## src/rtl/touch_emu_pkg.sv

```systemverilog
// -----------------------------------------------------------------------------
// touch_emu_pkg
// Shared definitions for the touch-controller I2C responder:
//   - state_e          : responder FSM states
//   - REG_*            : register-map addresses seen by the touch driver
//   - STATUS_READY     : "buffer ready" bit of the status register
//   - STATUS_POSTED    : status value after a point is committed (ready, 1 point)
//   - PID0..PID3       : product-ID bytes, ASCII "9147"
//   - shift_in()       : MSB-first serial shift helper
// -----------------------------------------------------------------------------
package touch_emu_pkg;

  typedef enum logic [3:0] {
    ST_IDLE,
    ST_ADDR,
    ST_ACK_ADDR,
    ST_REG_H,
    ST_ACK_H,
    ST_REG_L,
    ST_ACK_L,
    ST_WDATA,
    ST_ACK_W,
    ST_RDATA,
    ST_MACK,
    ST_IGNORE
  } state_e;

  localparam logic [15:0] REG_PID0    = 16'h8140;
  localparam logic [15:0] REG_PID1    = 16'h8141;
  localparam logic [15:0] REG_PID2    = 16'h8142;
  localparam logic [15:0] REG_PID3    = 16'h8143;
  localparam logic [15:0] REG_STATUS  = 16'h814E;
  localparam logic [15:0] REG_PT1_XL  = 16'h8150;
  localparam logic [15:0] REG_PT1_XH  = 16'h8151;
  localparam logic [15:0] REG_PT1_YL  = 16'h8152;
  localparam logic [15:0] REG_PT1_YH  = 16'h8153;

  localparam logic [7:0] STATUS_READY  = 8'h80;
  localparam logic [7:0] STATUS_POSTED = STATUS_READY | 8'h01;

  localparam logic [7:0] PID0 = 8'h39;  // '9'
  localparam logic [7:0] PID1 = 8'h31;  // '1'
  localparam logic [7:0] PID2 = 8'h34;  // '4'
  localparam logic [7:0] PID3 = 8'h37;  // '7'

  // Append one received bit to an MSB-first shift register.
  function automatic logic [7:0] shift_in(input logic [7:0] cur, input logic bit_in);
    return {cur[6:0], bit_in};
  endfunction

endpackage

```

## src/rtl/i2c_bus_sync.sv

```systemverilog
// -----------------------------------------------------------------------------
// i2c_bus_sync
// Two-flop synchronizers for SCL/SDA plus single-cycle event strobes derived
// from the synchronized values.
// Ports:
//   clk, rst_n   : system clock, asynchronous active-low reset
//   scl_i, sda_i : raw pad inputs
//   sda_o        : synchronized SDA level (sample on scl_rise_o)
//   scl_rise_o   : synchronized SCL rising edge
//   scl_fall_o   : synchronized SCL falling edge
//   start_o      : SDA fell while SCL high
//   stop_o       : SDA rose while SCL high
// -----------------------------------------------------------------------------
module i2c_bus_sync (
  input  logic clk,
  input  logic rst_n,
  input  logic scl_i,
  input  logic sda_i,
  output logic sda_o,
  output logic scl_rise_o,
  output logic scl_fall_o,
  output logic start_o,
  output logic stop_o
);

  logic [1:0] scl_ff_q;
  logic [1:0] sda_ff_q;
  logic       scl_prev_q;
  logic       sda_prev_q;

  // Reset to the idle-bus level (both lines high) so no spurious edge is
  // reported while the bus is quiet after reset.
  always_ff @(posedge clk or negedge rst_n) begin
    if (!rst_n) begin
      scl_ff_q   <= 2'b11;
      sda_ff_q   <= 2'b11;
      scl_prev_q <= 1'b1;
      sda_prev_q <= 1'b1;
    end else begin
      scl_ff_q   <= {scl_ff_q[0], scl_i};
      sda_ff_q   <= {sda_ff_q[0], sda_i};
      scl_prev_q <= scl_ff_q[1];
      sda_prev_q <= sda_ff_q[1];
    end
  end

  assign sda_o      = sda_ff_q[1];
  assign scl_rise_o =  scl_ff_q[1] & ~scl_prev_q;
  assign scl_fall_o = ~scl_ff_q[1] &  scl_prev_q;
  // SCL must be high in both the current and previous sample so that an SDA
  // change coinciding with an SCL edge is never taken as START/STOP.
  assign start_o    = scl_ff_q[1] & scl_prev_q &  sda_prev_q & ~sda_ff_q[1];
  assign stop_o     = scl_ff_q[1] & scl_prev_q & ~sda_prev_q &  sda_ff_q[1];

endmodule

```

## src/rtl/touch_i2c_responder.sv

```systemverilog
// -----------------------------------------------------------------------------
// touch_i2c_responder
// Emulates a capacitive touch controller on an I2C bus: 16-bit register
// pointer, product-ID / status / point registers, and an injected touch point
// that is committed to the register file only while no transfer is in flight.
// Optional macro: TOUCH_EMU_INT_EN enables the active-low INT pulse of
// INT_PULSE_CYC cycles after each commit; without it int_n is tied high.
// Parameters:
//   DEV_ADDR      : 7-bit responder address
//   INT_PULSE_CYC : INT low-pulse length in clk cycles
// Ports:
//   clk, rst_n           : system clock, asynchronous active-low reset
//   scl_i, sda_i         : I2C pad inputs
//   sda_oe               : 1 = pull SDA low (open-drain)
//   int_n                : touch interrupt, active low
//   inject_valid         : one-cycle strobe posting inject_x/inject_y
//   inject_x, inject_y   : point coordinates
//   busy                 : high from an addressed START through STOP
// -----------------------------------------------------------------------------
module touch_i2c_responder
  import touch_emu_pkg::*;
#(
  parameter logic [6:0] DEV_ADDR      = 7'h14,
  parameter int         INT_PULSE_CYC = 500
) (
  input  logic        clk,
  input  logic        rst_n,
  input  logic        scl_i,
  input  logic        sda_i,
  output logic        sda_oe,
  output logic        int_n,
  input  logic        inject_valid,
  input  logic [15:0] inject_x,
  input  logic [15:0] inject_y,
  output logic        busy
);

  // ---------------------------------------------------------------------------
  // Bus synchronizer
  // ---------------------------------------------------------------------------
  logic sda_s;
  logic scl_rise;
  logic scl_fall;
  logic start_det;
  logic stop_det;

  i2c_bus_sync u_sync (
    .clk        (clk),
    .rst_n      (rst_n),
    .scl_i      (scl_i),
    .sda_i      (sda_i),
    .sda_o      (sda_s),
    .scl_rise_o (scl_rise),
    .scl_fall_o (scl_fall),
    .start_o    (start_det),
    .stop_o     (stop_det)
  );

  // ---------------------------------------------------------------------------
  // State
  // ---------------------------------------------------------------------------
  state_e      state_q;
  logic [2:0]  bit_cnt_q;
  logic [7:0]  shift_q;
  logic [7:0]  rd_byte_q;
  logic [15:0] ptr_q;
  logic        ack_drv_q;   // ACK slot: 0 = waiting to drive, 1 = driving
  logic        sda_oe_q;
  logic        busy_q;

  logic [7:0]  status_q;
  logic [15:0] pt_x_q;
  logic [15:0] pt_y_q;
  logic        pend_valid_q;
  logic [15:0] pend_x_q;
  logic [15:0] pend_y_q;

  logic [7:0]  rx_byte;
  logic [7:0]  rd_cur;
  logic [7:0]  rd_nxt;
  logic        commit;
  logic        status_clr;

  // ---------------------------------------------------------------------------
  // Register-file read decode
  // ---------------------------------------------------------------------------
  function automatic logic [7:0] reg_read(
    input logic [15:0] addr,
    input logic [7:0]  status,
    input logic [15:0] px,
    input logic [15:0] py
  );
    logic [7:0] r;
    r = 8'h00;
    case (addr)
      REG_PID0:   r = PID0;
      REG_PID1:   r = PID1;
      REG_PID2:   r = PID2;
      REG_PID3:   r = PID3;
      REG_STATUS: r = status;
      REG_PT1_XL: r = px[7:0];
      REG_PT1_XH: r = px[15:8];
      REG_PT1_YL: r = py[7:0];
      REG_PT1_YH: r = py[15:8];
      default:    r = 8'h00;
    endcase
    return r;
  endfunction

  assign rx_byte = shift_in(shift_q, sda_s);
  assign rd_cur  = reg_read(ptr_q,         status_q, pt_x_q, pt_y_q);
  assign rd_nxt  = reg_read(ptr_q + 16'd1, status_q, pt_x_q, pt_y_q);

  // A pending point may only land while no transfer is in flight, so a read
  // burst never sees a half-updated coordinate pair.
  assign commit = pend_valid_q & ~busy_q;

  // Completed WDATA byte addressed to the status register clears it.
  assign status_clr = (state_q == ST_WDATA) && scl_rise &&
                      (bit_cnt_q == 3'd7) && (ptr_q == REG_STATUS);

  // ---------------------------------------------------------------------------
  // Protocol FSM
  // ---------------------------------------------------------------------------
  always_ff @(posedge clk or negedge rst_n) begin
    if (!rst_n) begin
      state_q   <= ST_IDLE;
      bit_cnt_q <= 3'd0;
      shift_q   <= 8'h00;
      rd_byte_q <= 8'h00;
      ptr_q     <= 16'h0000;
      ack_drv_q <= 1'b0;
      sda_oe_q  <= 1'b0;
      busy_q    <= 1'b0;
    end else if (stop_det) begin
      state_q   <= ST_IDLE;
      sda_oe_q  <= 1'b0;
      ack_drv_q <= 1'b0;
      busy_q    <= 1'b0;
    end else if (start_det) begin
      // busy is kept across a repeated START: the transaction is still open.
      state_q   <= ST_ADDR;
      bit_cnt_q <= 3'd0;
      sda_oe_q  <= 1'b0;
      ack_drv_q <= 1'b0;
    end else begin
      case (state_q)
        ST_ADDR, ST_REG_H, ST_REG_L, ST_WDATA: begin
          if (scl_rise) begin
            shift_q   <= rx_byte;
            bit_cnt_q <= bit_cnt_q + 3'd1;   // wraps to 0 after the 8th bit
            if (bit_cnt_q == 3'd7) begin
              case (state_q)
                ST_ADDR: begin
                  if (rx_byte[7:1] == DEV_ADDR) begin
                    state_q <= ST_ACK_ADDR;
                    busy_q  <= 1'b1;
                  end else begin
                    state_q <= ST_IGNORE;
                  end
                end
                ST_REG_H: begin
                  ptr_q[15:8] <= rx_byte;
                  state_q     <= ST_ACK_H;
                end
                ST_REG_L: begin
                  ptr_q[7:0] <= rx_byte;
                  state_q    <= ST_ACK_L;
                end
                default: begin
                  // WDATA: the write itself is decoded by status_clr.
                  ptr_q   <= ptr_q + 16'd1;
                  state_q <= ST_ACK_W;
                end
              endcase
            end
          end
        end

        // ACK slot: first SCL fall (end of bit 0) pulls SDA, second SCL fall
        // (end of the ACK slot) releases it and moves on. shift_q still holds
        // the address byte here, so bit 0 is the R/W flag.
        ST_ACK_ADDR, ST_ACK_H, ST_ACK_L, ST_ACK_W: begin
          if (scl_fall) begin
            if (!ack_drv_q) begin
              sda_oe_q  <= 1'b1;
              ack_drv_q <= 1'b1;
            end else begin
              ack_drv_q <= 1'b0;
              sda_oe_q  <= 1'b0;
              bit_cnt_q <= 3'd0;
              case (state_q)
                ST_ACK_ADDR: begin
                  if (shift_q[0]) begin
                    // Read: latch the byte and present its MSB on this same
                    // fall, since the master samples it on the next rise.
                    state_q   <= ST_RDATA;
                    rd_byte_q <= rd_cur;
                    sda_oe_q  <= ~rd_cur[7];
                  end else begin
                    state_q <= ST_REG_H;
                  end
                end
                ST_ACK_H: state_q <= ST_REG_L;
                default:  state_q <= ST_WDATA;
              endcase
            end
          end
        end

        // bit_cnt counts bits already sampled by the master; each SCL fall
        // presents the next bit. Entered from MACK with bit_cnt=0, the first
        // fall presents the MSB; entered from ACK_ADDR the MSB is already out.
        ST_RDATA: begin
          if (scl_fall) begin
            sda_oe_q <= ~rd_byte_q[3'd7 - bit_cnt_q];
          end
          if (scl_rise) begin
            bit_cnt_q <= bit_cnt_q + 3'd1;
            if (bit_cnt_q == 3'd7) begin
              state_q <= ST_MACK;
            end
          end
        end

        ST_MACK: begin
          if (scl_fall) begin
            sda_oe_q <= 1'b0;
          end
          if (scl_rise) begin
            if (!sda_s) begin
              ptr_q     <= ptr_q + 16'd1;
              rd_byte_q <= rd_nxt;
              bit_cnt_q <= 3'd0;
              state_q   <= ST_RDATA;
            end else begin
              state_q <= ST_IGNORE;
            end
          end
        end

        ST_IDLE, ST_IGNORE: begin
          sda_oe_q <= 1'b0;
        end

        default: begin
          state_q  <= ST_IDLE;
          sda_oe_q <= 1'b0;
        end
      endcase
    end
  end

  // ---------------------------------------------------------------------------
  // Point registers, status and pending buffer
  // ---------------------------------------------------------------------------
  always_ff @(posedge clk or negedge rst_n) begin
    if (!rst_n) begin
      status_q     <= 8'h00;
      pt_x_q       <= 16'h0000;
      pt_y_q       <= 16'h0000;
      pend_valid_q <= 1'b0;
      pend_x_q     <= 16'h0000;
      pend_y_q     <= 16'h0000;
    end else begin
      if (commit) begin
        status_q <= STATUS_POSTED;
        pt_x_q   <= pend_x_q;
        pt_y_q   <= pend_y_q;
      end else if (status_clr) begin
        status_q <= 8'h00;
      end
      // An inject arriving together with a commit stays pending for the
      // next commit.
      pend_valid_q <= inject_valid | (pend_valid_q & ~commit);
      if (inject_valid) begin
        pend_x_q <= inject_x;
        pend_y_q <= inject_y;
      end
    end
  end

  // ---------------------------------------------------------------------------
  // Interrupt
  // ---------------------------------------------------------------------------
`ifdef TOUCH_EMU_INT_EN
  localparam int CNT_W = $clog2(INT_PULSE_CYC + 1);
  logic [CNT_W-1:0] int_cnt_q;

  // Counter loads on commit, so int_n is low for the INT_PULSE_CYC cycles
  // that follow; a commit mid-pulse simply reloads it.
  always_ff @(posedge clk or negedge rst_n) begin
    if (!rst_n) begin
      int_cnt_q <= '0;
    end else if (commit) begin
      int_cnt_q <= CNT_W'(INT_PULSE_CYC);
    end else if (int_cnt_q != '0) begin
      int_cnt_q <= int_cnt_q - CNT_W'(1);
    end
  end

  assign int_n = (int_cnt_q == '0);
`else
  logic unused_int_cfg;
  assign unused_int_cfg = (INT_PULSE_CYC != 0);
  assign int_n          = 1'b1;
`endif

  assign sda_oe = sda_oe_q;
  assign busy   = busy_q;

endmodule

```

## config.mk

```make
export PLATFORM = asap7
export DESIGN_NAME = touch_i2c_responder
export DESIGN_NICKNAME = d
export VERILOG_FILES = /design/src/rtl/touch_emu_pkg.sv /design/src/rtl/i2c_bus_sync.sv /design/src/rtl/touch_i2c_responder.sv
export SDC_FILE = /design/constraint.sdc
export NUM_CORES = 1
export LEC_CHECK = 0
export BUFFER_PORTS_ARGS = -buffer_cell BUFx2_ASAP7_75t_R
export CAP_MARGIN = 20
export CORE_MARGIN = 1
export CORE_UTILIZATION = 65
export CORNER = BC
export CTS_BUF_LIST = BUFx4_ASAP7_75t_R
export DETAILED_ROUTE_END_ITERATION = 7
export PLACE_DENSITY = 0.95
export SLEW_MARGIN = 20
export SYNTH_ARGS = -nofsm -noshare
export SYNTH_HDL_FRONTEND = slang
export SYNTH_SLANG_ARGS = --single-unit
```

## constraint.sdc

```tcl
# times in ps, capacitances in fF
create_clock -name clk -period 690 [get_ports clk]
set_input_delay 207 -clock clk [delete_from_list [all_inputs] [get_ports clk]]
set_output_delay 207 -clock clk [all_outputs]
set_load 1 [all_outputs]
```

==> impl_metrics.tcl, run 1 <==
set metrics [dict create \
    outcome "finished clean" \
    core_area_sq_um 151 \
    tightestPinTransition_ps 227 \
    synth_area_leaders "DFFASRHQNx1 (42%), AO21x1 (7.0%), OA21x2 (6.4%)" \
    clk_pin_slew_ps 17 \
    drive_gt1_frac 0.229 \
    wl_per_cell_um 2.05 \
    relSlewSlack 0.290 \
    cts_buffer_depth 2 \
    worst_clock_skew_ps 6.22 \
    cts_tree "done" \
    numPortBuffers 38 \
    critPathMaxFanout 12 \
    crit_type "register to register" \
    p_per_area_nw_per_um2 7270 \
    p_clk_frac 0.224 \
    fill_cells 741 \
    vdd_drop_max_mv 2.19 \
    synth-seq-area-share 0.422 \
    p_int_mw 0.480 \
    holdBufCountCts 0 \
    dr_total_vias 7618 \
    clkSinkCount 113 \
    gp_routability_congestion 0.629 \
    grt_pass1_vias 6691 \
    final_antenna_net_count 0 \
    hold_path_depth 1 \
    die_area_sq_um 210 \
    syn_area_sq_um 101 \
    grt_first_pass_wirelength_um 3180 \
    power_frac_comb 0.379 \
    max_freq_mhz 2750 \
    leakagePower_nw 53.7 \
    drv_cap 0 \
    ys.flop_type "DFFASRHQNx1" \
    die_w_um 14.5 \
    setup_viol 0 \
    syn_area_per_cell_sq_um 0.136 \
    pin_count 40 \
    layout_commonest_cell "TIEHIx1" \
    grt_max_degree 65 \
    grt_use_total 0.117 \
    drt_first_pass_iters 4 \
    grt.overflow.total 0 \
    cts_inserted_buffers 17 \
    areaGrowthSynthToFinish_pct 9.37 \
    finalCriticalPeriod_ps 364 \
    final_cells 974 \
    start_util 0.672 \
    row_count 45 \
    pwr-share-seq 0.397 \
    p_switching_mw 0.327 \
    drcViolationCount 0 \
    yosysWarnings 1 \
    ys_async_sr_fraction 1.00 \
    rr_worst_depth 8 \
    ys_seq_elements 113 \
    vias_per_cell 7.82 \
    clk_latency_ps 58 \
    hold_violations 0 \
    postCtsResizedCells 0 \
    min_period_over_period 0.528 \
    post-place-cells 943 \
    wirelength_um 1990 \
    synth_cells 746 \
    diodes 0 \
    hold_class "register to register" \
    cts_root_buf "BUFx4" \
    worst_ep_required_time_ps 730 \
    startpoint "ptr_q[4]$_DFFE_PN0P_" \
    p_sw_frac 0.405 \
    rsz0062_at_grt "no" \
    cts_setup_buffers 0 \
    drt_first_iter_violations 242 \
    fp.dieH_um 14.5 \
    rr_startpoint "ptr_q[4]$_DFFE_PN0P_" \
    cp.arrival_ps 404 \
    setup-tns-final_ps 0 \
    cp-start-kind "register" \
    fin_nets 909 \
    h-tree-depth 4 \
    synth_top_area_share 0.422 \
    yosysTopAreaCell "DFFASRHQNx1" \
    hpwl_um 1470 \
    fin_util 0.735 \
    min-delay-start "u_sync.scl_ff_q[0]$_DFF_PN1_" \
    maxSlewViolCount 0 \
    final_cell_mix "TIEHIx1 (114), DFFASRHQNx1 (113), INVx1 (84), AO21x1 (81), OA21x2 (64)" \
    end_kind "register" \
    synth_cell_types 39 \
]
power by group through the flow:
stage / combinational, mW / sequential (mW) / clock [mW]
2_1_floorplan: 0.299 / 0.298 / 0
3_3_place_gp: 0.297 / 0.324 / 0
3_5_place_dp: 0.301 / 0.324 / 0
4_1_cts: 0.302 / 0.320 / 0.181
5_1_grt: 0.317 / 0.323 / 0.189
6_report: 0.306 / 0.321 / 0.180
cells in the mapped netlist (2+ instances only):
cell type and instances:
DFFASRHQNx1 113, OA21x2 64, NOR3x1 6, OA22x2 2
AND2x2 23, AO21x1 81, AO32x1 13, BUFx4f 2
AND3x1 30, AO221x1 9, AO22x1 9, OA211x2 18
AND5x1 6, AOI21x1 18, OR5x1 8, OR2x2 5
NAND3x1 2, OR4x1 19, AND4x1 20, OAI21x1 8
BUFx6f 8, XNOR2x2 5, OR3x1 26, NOR2x1 48
OR4x2 3, NAND2x1 58, OAI22x1 9, OA31x2 2
INVx1 84, BUFx2 36, AO21x2 2, AO222x2 2
state kept, by name, indices dropped and copies added (netlist names), 4 cells and up:
signal     count
pend_x_q      16
pend_y_q      16
state_q        4
rd_byte_q      8
shift_q        7
pt_y_q        16
pt_x_q        16
ptr_q         16
kinds of logic after synthesis:
logic type	share of synthesized area
and+or+nand+nor	0.236
AOI/OAI and AO/OA	0.255
buffers and inverters	0.0767
DFF	0.422
xor gates and xnor gates	0.00948
other	0.000431
path summary, 6_finish.rpt:
check,to,slack (ps)
hold reg to reg,u_sync.scl_ff_q[1]$_DFF_PN1_,29
setup reg to reg,rd_byte_q[4]$_DFFE_PN0P_,326
hold / removal,u_sync.scl_ff_q[1]$_DFF_PN1_,29
max in group asynchronous,u_sync.scl_ff_q[1]$_DFF_PN1_,405
min in group asynchronous,pend_y_q[2]$_DFFE_PN0P_,181
setup / recovery,rd_byte_q[4]$_DFFE_PN0P_,326
final cells by class:
| cell class | count | area (sq um) | share of cell area |
|---|---|---|---|
| clock buffer | 19 | 1.94 | 0.0175 |
| clock inverter | 12 | 1.02 | 0.00920 |
| inverter | 84 | 3.67 | 0.0331 |
| multi-input combinational | 501 | 50.8 | 0.458 |
| sequential | 113 | 42.8 | 0.386 |
| tap | 90 | 2.62 | 0.0236 |
| tie | 114 | 4.99 | 0.0449 |
| timing repair buffer | 41 | 3.09 | 0.0279 |
per-layer routing:
metal | up-vias | global-route usage | wire length [um]
M5 | 0 | 0.0324 | 56
M6 | 0 | 0 | 0
M2 | 4037 | 0.271 | 628
M7 | - | 0 | 0
M1 | 2780 | - | -
M4 | 74 | 0.0436 | 319
M3 | 727 | 0.228 | 989
metrics by stage:
| step | power (mW) | hold slack, ps | area (sq um) | worst slack, ps |
|---|---|---|---|---|
| after CTS | 0.803 | 29.3 | 111 | 334 |
| after global placement | 0.621 | 31.0 | 108 | 322 |
| after detailed placement | 0.625 | 31.6 | 108 | 320 |
| final | 0.807 | 29.2 | 111 | 326 |
| after floorplan | 0.597 | 30.8 | 106 | 383 |
| after global routing | 0.829 | 29.8 | 111 | 322 |
worst max-delay path, cell delays in order, from the launching register on:
cell and delay (ps):
DFFASRHQNx1 71, OR4x2 51, OR4x1 47, OA31x2 31, OR3x2 32, OR4x1 44
AND3x1 22, AOI21x1 16, OA211x2 26
No activity file was read; power rests on OpenSTA's default activity.
==> run 2, diff against run 1 <==
--- a/config.mk
+++ b/config.mk
@@ -5,14 +5,15 @@
 export SDC_FILE = /design/constraint.sdc
 export NUM_CORES = 1
 export LEC_CHECK = 0
+export ABC_AREA = 1
 export BUFFER_PORTS_ARGS = -buffer_cell BUFx2_ASAP7_75t_R
 export CAP_MARGIN = 20
 export CORE_MARGIN = 1
-export CORE_UTILIZATION = 65
+export CORE_UTILIZATION = 57
 export CORNER = BC
 export CTS_BUF_LIST = BUFx4_ASAP7_75t_R
 export DETAILED_ROUTE_END_ITERATION = 7
-export PLACE_DENSITY = 0.95
+export PLACE_DENSITY = 0.89
 export SLEW_MARGIN = 20
 export SYNTH_ARGS = -nofsm -noshare
 export SYNTH_HDL_FRONTEND = slang
==> constraint.sdc (replaced) <==
# times in ps, capacitances in fF
create_clock -name clk -period 335 [get_ports clk]
set_input_delay 100.5 -clock clk [delete_from_list [all_inputs] [get_ports clk]]
set_output_delay 100.5 -clock clk [all_outputs]
set_load 1 [all_outputs]
==> run 2 against run 1 <==
Effect of this change:
- clock skew shrank 1.7 ps
- register-to-register slack lost 300 ps
- sequential power grew 64%
- largest power group unchanged
==> impl_metrics.tcl, run 2 <==
set metrics [dict create \
    die_area_sq_um 242 \
    rr_startpoint "ptr_q[0]$_DFFE_PN0P_" \
    wirelength_um 1940 \
    synth-seq-area-share 0.409 \
    drt_first_pass_iters 4 \
    ff2ff_setup_slack_ps 28 \
    hold_slack_ps 31.1 \
    whs_endpoint "u_sync.scl_ff_q[1]$_DFF_PN1_" \
    cts_tree "done" \
    setup_viol 0 \
    timing.rr.end "rd_byte_q[7]$_DFFE_PN0P_" \
    rsz0062_at_grt "no" \
    fill_cells 882 \
    pin_count 40 \
    finalCriticalPeriod_ps 307 \
    hpwl_um 1520 \
    cp.arrival_ps 348 \
    maxSlewViolCount 0 \
    start_util 0.586 \
    grt_first_pass_wirelength_um 3200 \
    fin_util 0.663 \
    p_total_mw 1.29 \
    crit_type "register to register" \
    yosysWarnings 1 \
    drcViolationCount 0 \
    synth_cells 796 \
    cpMaxStageDelayCell "DFFASRHQNx1" \
    fin_area_sq_um 118 \
    drive_gt1_frac 0.172 \
    relSlewSlack 0.665 \
    row_count 49 \
    final_antenna_net_count 0 \
    grt_use_total 0.101 \
    vias_per_cell 6.98 \
    slowest_delay_ps 59 \
    critical_path.cell_chain "NOR2x2 -> NAND2x2 -> NOR2x2 -> AOI21x1 -> NOR2x2 -> NOR2x1 -> NAND2x1 -> NOR2x2 -> NAND2x1 -> INVx2 -> AOI211x1 -> NAND2x1 -> NAND2x1 -> AOI21x1" \
    grt_max_degree 35 \
    die_w_um 15.5 \
    hold_class "register to register" \
    synth_area_leaders "DFFASRHQNx1 (41%), NOR2x1 (12%), AO21x1 (8.9%)" \
    final_cell_mix "NOR2x1 (138), TIEHIx1 (114), DFFASRHQNx1 (113), INVx1 (112), AO21x1 (107)" \
    clkSinkCount 113 \
    cts_inserted_buffers 17 \
    hold_violations 0 \
    core_area_sq_um 179 \
    seq_area_sq_um 42.8 \
    place_ws_ps 36.9 \
    yosysTopAreaCell "DFFASRHQNx1" \
    max_freq_mhz 3250 \
    syn_area_per_cell_sq_um 0.131 \
    diodes 0 \
    syn_area_sq_um 105 \
    leakagePower_nw 57.2 \
    ys_async_sr_fraction 1.00 \
    drt_first_iter_violations 129 \
    path_delay_family "simple AND/OR/NAND/NOR gates" \
    numPortBuffers 38 \
    cts_setup_buffers 0 \
    place_area_sq_um 114 \
    cts_buffer_depth 2 \
    post-place-cells 1027 \
    final_cells 1059 \
    fin_nets 985 \
    areaGrowthSynthToFinish_pct 13.2 \
    setup-tns-final_ps 0 \
    grt.overflow.total 0 \
    layout_commonest_cell "NOR2x1" \
    synth_top_area_share 0.409 \
    yosysMostFrequentCell "NOR2x1" \
    path_buf_inv 1 \
    holdBufCountCts 0 \
    clk_latency_ps 57 \
    h-tree-depth 4 \
    rr_worst_depth 14 \
    postCtsResizedCells 0 \
    ys_seq_elements 113 \
    synth_cell_types 34 \
    grt_pass1_vias 6735 \
    dr_total_vias 7394 \
    min_period_over_period 0.917 \
    tightestPinTransition_ps 107 \
    hold_path_depth 1 \
    worst_ep_required_time_ps 376 \
    outcome "finished clean" \
    cts_root_buf "BUFx4" \
    min-delay-start "u_sync.scl_ff_q[0]$_DFF_PN1_" \
    critPathMaxFanout 6 \
    setup_ws_ps 27.7 \
    cp-start-kind "register" \
    ys.flop_type "DFFASRHQNx1" \
    synth_common_cells "NOR2x1 (138), DFFASRHQNx1 (113), INVx1 (112)" \
    clk_pin_slew_ps 19 \
    wl_per_cell_um 1.83 \
    end_kind "register" \
    fp.dieH_um 15.5 \
    vdd_drop_max_mv 3.93 \
    multi_input_area_sq_um 54.4 \
    cp_num_cells 14 \
    worst_clock_skew_ps 4.55 \
    gp_routability_congestion 0.597 \
    p_per_area_nw_per_um2 10900 \
    drv_cap 0 \
]
-- run 2: cell types whose count changed in the layout (fill, tap and decap cells not counted), moves of 13 or more --
cell / change
NOR2x1: +90
OA21x2: -46
INVx1: +28
AO21x1: +26
OR3x1: -21
AOI21x1: +18
AND4x1: -17
OAI21x1: +16
AOI22x1: +13
-- run 2: per-layer routing --
layer | wire length, um | part of all wire | GRT usage
M2 | 689 | 0.36 | 0.238
M3 | 986 | 0.51 | 0.204
M4 | 212 | 0.11 | 0.0267
M5 | 45 | 0.023 | 0.0260
M6 | 0 | 0 | 0
M7 | 0 | 0 | 0
-- run 2: kinds of logic after synthesis --
| kind of cell | Yosys count | share of synthesized area |
|---|---|---|
| XOR/XNOR | 5 | 0.00766 |
| other | 1 | 0.000418 |
| AND/OR/NAND/NOR | 296 | 0.267 |
| flip-flops | 113 | 0.409 |
| AO/OA/AOI/OAI | 237 | 0.245 |
| buffers and inverters | 144 | 0.0705 |
-- run 2: worst max path at each step --
stage | from | end | slack [ps]
after detailed placement | ptr_q[0]$_DFFE_PN0P_ | rd_byte_q[6]$_DFFE_PN0P_ | 37
final | ptr_q[0]$_DFFE_PN0P_ | rd_byte_q[7]$_DFFE_PN0P_ | 28
after floorplan | ptr_q[0]$_DFFE_PN0P_ | rd_byte_q[0]$_DFFE_PN0P_ | 52
after CTS | ptr_q[0]$_DFFE_PN0P_ | rd_byte_q[7]$_DFFE_PN0P_ | 31
after global routing | ptr_q[0]$_DFFE_PN0P_ | rd_byte_q[7]$_DFFE_PN0P_ | 17
after global placement | ptr_q[0]$_DFFE_PN0P_ | rd_byte_q[6]$_DFFE_PN0P_ | 42
-- run 2: layout make-up --
| class | count | area share |
|---|---|---|
| timing repair buffer | 50 | 0.0337 |
| inverter | 114 | 0.0424 |
| tie | 114 | 0.0421 |
| clock inverter | 15 | 0.0215 |
| tap | 98 | 0.0241 |
| multi-input combinational | 538 | 0.460 |
| sequential | 113 | 0.362 |
| clock buffer | 17 | 0.0147 |
-- run 2: report_power, final --
part / internal (mW) / switching [mW]
clock: 0.155 / 0.244
combinational: 0.156 / 0.207
sequential: 0.467 / 0.0579
total: 0.779 / 0.509
==> run 3, diff against run 2 <==
--- a/config.mk
+++ b/config.mk
@@ -14,6 +14,7 @@
 export CTS_BUF_LIST = BUFx4_ASAP7_75t_R
 export DETAILED_ROUTE_END_ITERATION = 7
 export PLACE_DENSITY = 0.89
+export REMOVE_ABC_BUFFERS = 1
 export SLEW_MARGIN = 20
 export SYNTH_ARGS = -nofsm -noshare
 export SYNTH_HDL_FRONTEND = slang
==> run 3 against run 2 <==
Effect of this change:
- worst setup slack lost 3.7 ps
- critical path depth unchanged
- design area shrank 0.49%
- die area unchanged
- critical path type unchanged
- largest cell class unchanged
- largest power group unchanged
==> impl_metrics.tcl, run 3 (synthesized netlist as in run 2, its figures left out) <==
set metrics [dict create \
    clkSinkCount 113 \
    drcViolationCount 0 \
    dr_total_vias 7341 \
    setup_viol 0 \
    core_area_sq_um 179 \
    hold_class "register to register" \
    maxSlewViolCount 0 \
    tightestPinTransition_ps 118 \
    drv_cap 0 \
    hpwl_um 1530 \
    setup-tns-final_ps 0 \
    vias_per_cell 6.93 \
    grt_max_degree 56 \
    hold_violations 0 \
    row_count 49 \
    outcome "finished clean" \
    cts_inserted_buffers 17 \
    grt_pass1_vias 6716 \
    h-tree-depth 4 \
    grt_use_total 0.102 \
    grt.overflow.total 0 \
    pin_count 40 \
    cts_root_buf "BUFx4" \
    cts_buffer_depth 2 \
    clk_pin_slew_ps 18 \
    rsz0062_at_grt "no" \
    diodes 0 \
    final_antenna_net_count 0 \
    critPathMaxFanout 6 \
    leakagePower_nw 57.6 \
    holdBufCountCts 0 \
    worst_ep_required_time_ps 375 \
    vdd_drop_max_mv 3.19 \
    final_cell_mix "NOR2x1 (138), TIEHIx1 (114), DFFASRHQNx1 (113), INVx1 (112), AO21x1 (107)" \
    clk_latency_ps 57 \
    crit_type "register to register" \
    die_area_sq_um 242 \
    start_util 0.586 \
    areaGrowthSynthToFinish_pct 12.6 \
    wl_per_cell_um 1.87 \
    relSlewSlack 0.632 \
    gp_routability_congestion 0.615 \
    grt_first_pass_wirelength_um 3210 \
    p_per_area_nw_per_um2 10800 \
    drive_gt1_frac 0.173 \
    die_w_um 15.5 \
    postCtsResizedCells 0 \
    numPortBuffers 38 \
    min_period_over_period 0.929 \
    fill_cells 903 \
    cp.arrival_ps 351 \
    worst_clock_skew_ps 5.81 \
    fp.dieH_um 15.5 \
    cp-start-kind "register" \
    finalCriticalPeriod_ps 311 \
    max_freq_mhz 3210 \
    end_kind "register" \
    cts_setup_buffers 0 \
    cts_tree "done" \
    fin_area_sq_um 118 \
    drt_first_pass_iters 4 \
    place_area_sq_um 115 \
    wirelength_um 1980 \
    layout_commonest_cell "NOR2x1" \
    drt_first_iter_violations 194 \
    fin_nets 986 \
]
-- run 3: changes by cell type in the layout (fill, tap and decap cells not counted) --
cell          delta
INVx5            +1
CKINVDCx5p33     -2
INVx2            +1
CKINVDCx6p67     -2
BUFx24           +1
INVx4            +1
INVx3            +1
-- run 3: final timing paths --
path	start	slack (ps)	cells past startpoint	end
worst min register to register	u_sync.sda_ff_q[0]$_DFF_PN1_	31	1	u_sync.sda_ff_q[1]$_DFF_PN1_
worst max register to register	ptr_q[0]$_DFFE_PN0P_	24	14	rd_byte_q[0]$_DFFE_PN0P_
worst min-delay path	u_sync.sda_ff_q[0]$_DFF_PN1_	31	1	u_sync.sda_ff_q[1]$_DFF_PN1_
min in group asynchronous	rst_n	59	1	bit_cnt_q[0]$_DFFE_PN0P_
max in group asynchronous	rst_n	192	2	ptr_q[1]$_DFFE_PN0P_
worst max-delay path	ptr_q[0]$_DFFE_PN0P_	24	14	rd_byte_q[0]$_DFFE_PN0P_
-- run 3: cell type report --
| cell class | count | area [sq um] | share of cell area |
|---|---|---|---|
| clock inverter | 15 | 1.53 | 0.0130 |
| tie | 114 | 4.99 | 0.0423 |
| multi-input combinational | 538 | 54.4 | 0.462 |
| clock buffer | 17 | 1.74 | 0.0147 |
| timing repair buffer | 51 | 4.43 | 0.0376 |
| inverter | 114 | 5.02 | 0.0426 |
| sequential | 113 | 42.8 | 0.364 |
| tap | 98 | 2.86 | 0.0243 |
-- run 3: power by group --
group          switching [mW]  total [mW]  internal, mW
Sequential             0.0575       0.525         0.467
Clock                   0.229       0.378         0.149
Combinational           0.207       0.365         0.158
Total                   0.494        1.27         0.774
-- run 3: routing by layer --
| layer | GRT usage | vias up | wire length [um] |
|---|---|---|---|
| M3 | 0.218 | 473 | 1040 |
| M2 | 0.229 | 4015 | 693 |
| M7 | 0 | - | 0 |
| M1 | - | 2805 | - |
| M4 | 0.0217 | 48 | 192 |
| M6 | 0 | 0 | 0 |
| M5 | 0.0287 | 0 | 49 |
-- run 3: metrics by stage --
stage | hold WS (ps) | worst slack, ps | power, mW | util | std cells
2_1_floorplan | 30.8 | 38.4 | 0.829 | - | 879
3_3_place_gp | 31.1 | 40.8 | 0.891 | 0.641 | 1028
3_5_place_dp | 31.3 | 36.3 | 0.897 | 0.641 | 1028
4_1_cts | 31.7 | 28.6 | 1.27 | 0.660 | 1060
5_1_grt | 33.0 | 14.2 | 1.31 | 0.660 | 1060
6_report | 31.5 | 23.9 | 1.27 | 0.660 | 1060
-- run 3: critical path: stages (launching register included) --
cell and delay (ps):
DFFASRHQNx1 59, NOR2x2 23, NAND2x2 26, NOR2x2 20, AOI21x1 17, NOR2x1 14, NOR2x1 11, NAND2x1 11
NOR2x2 20, OAI21x1 13, NAND2x1 12, NOR2x1 9, AOI21x1 27, OAI21x1 15, AOI21x1 10
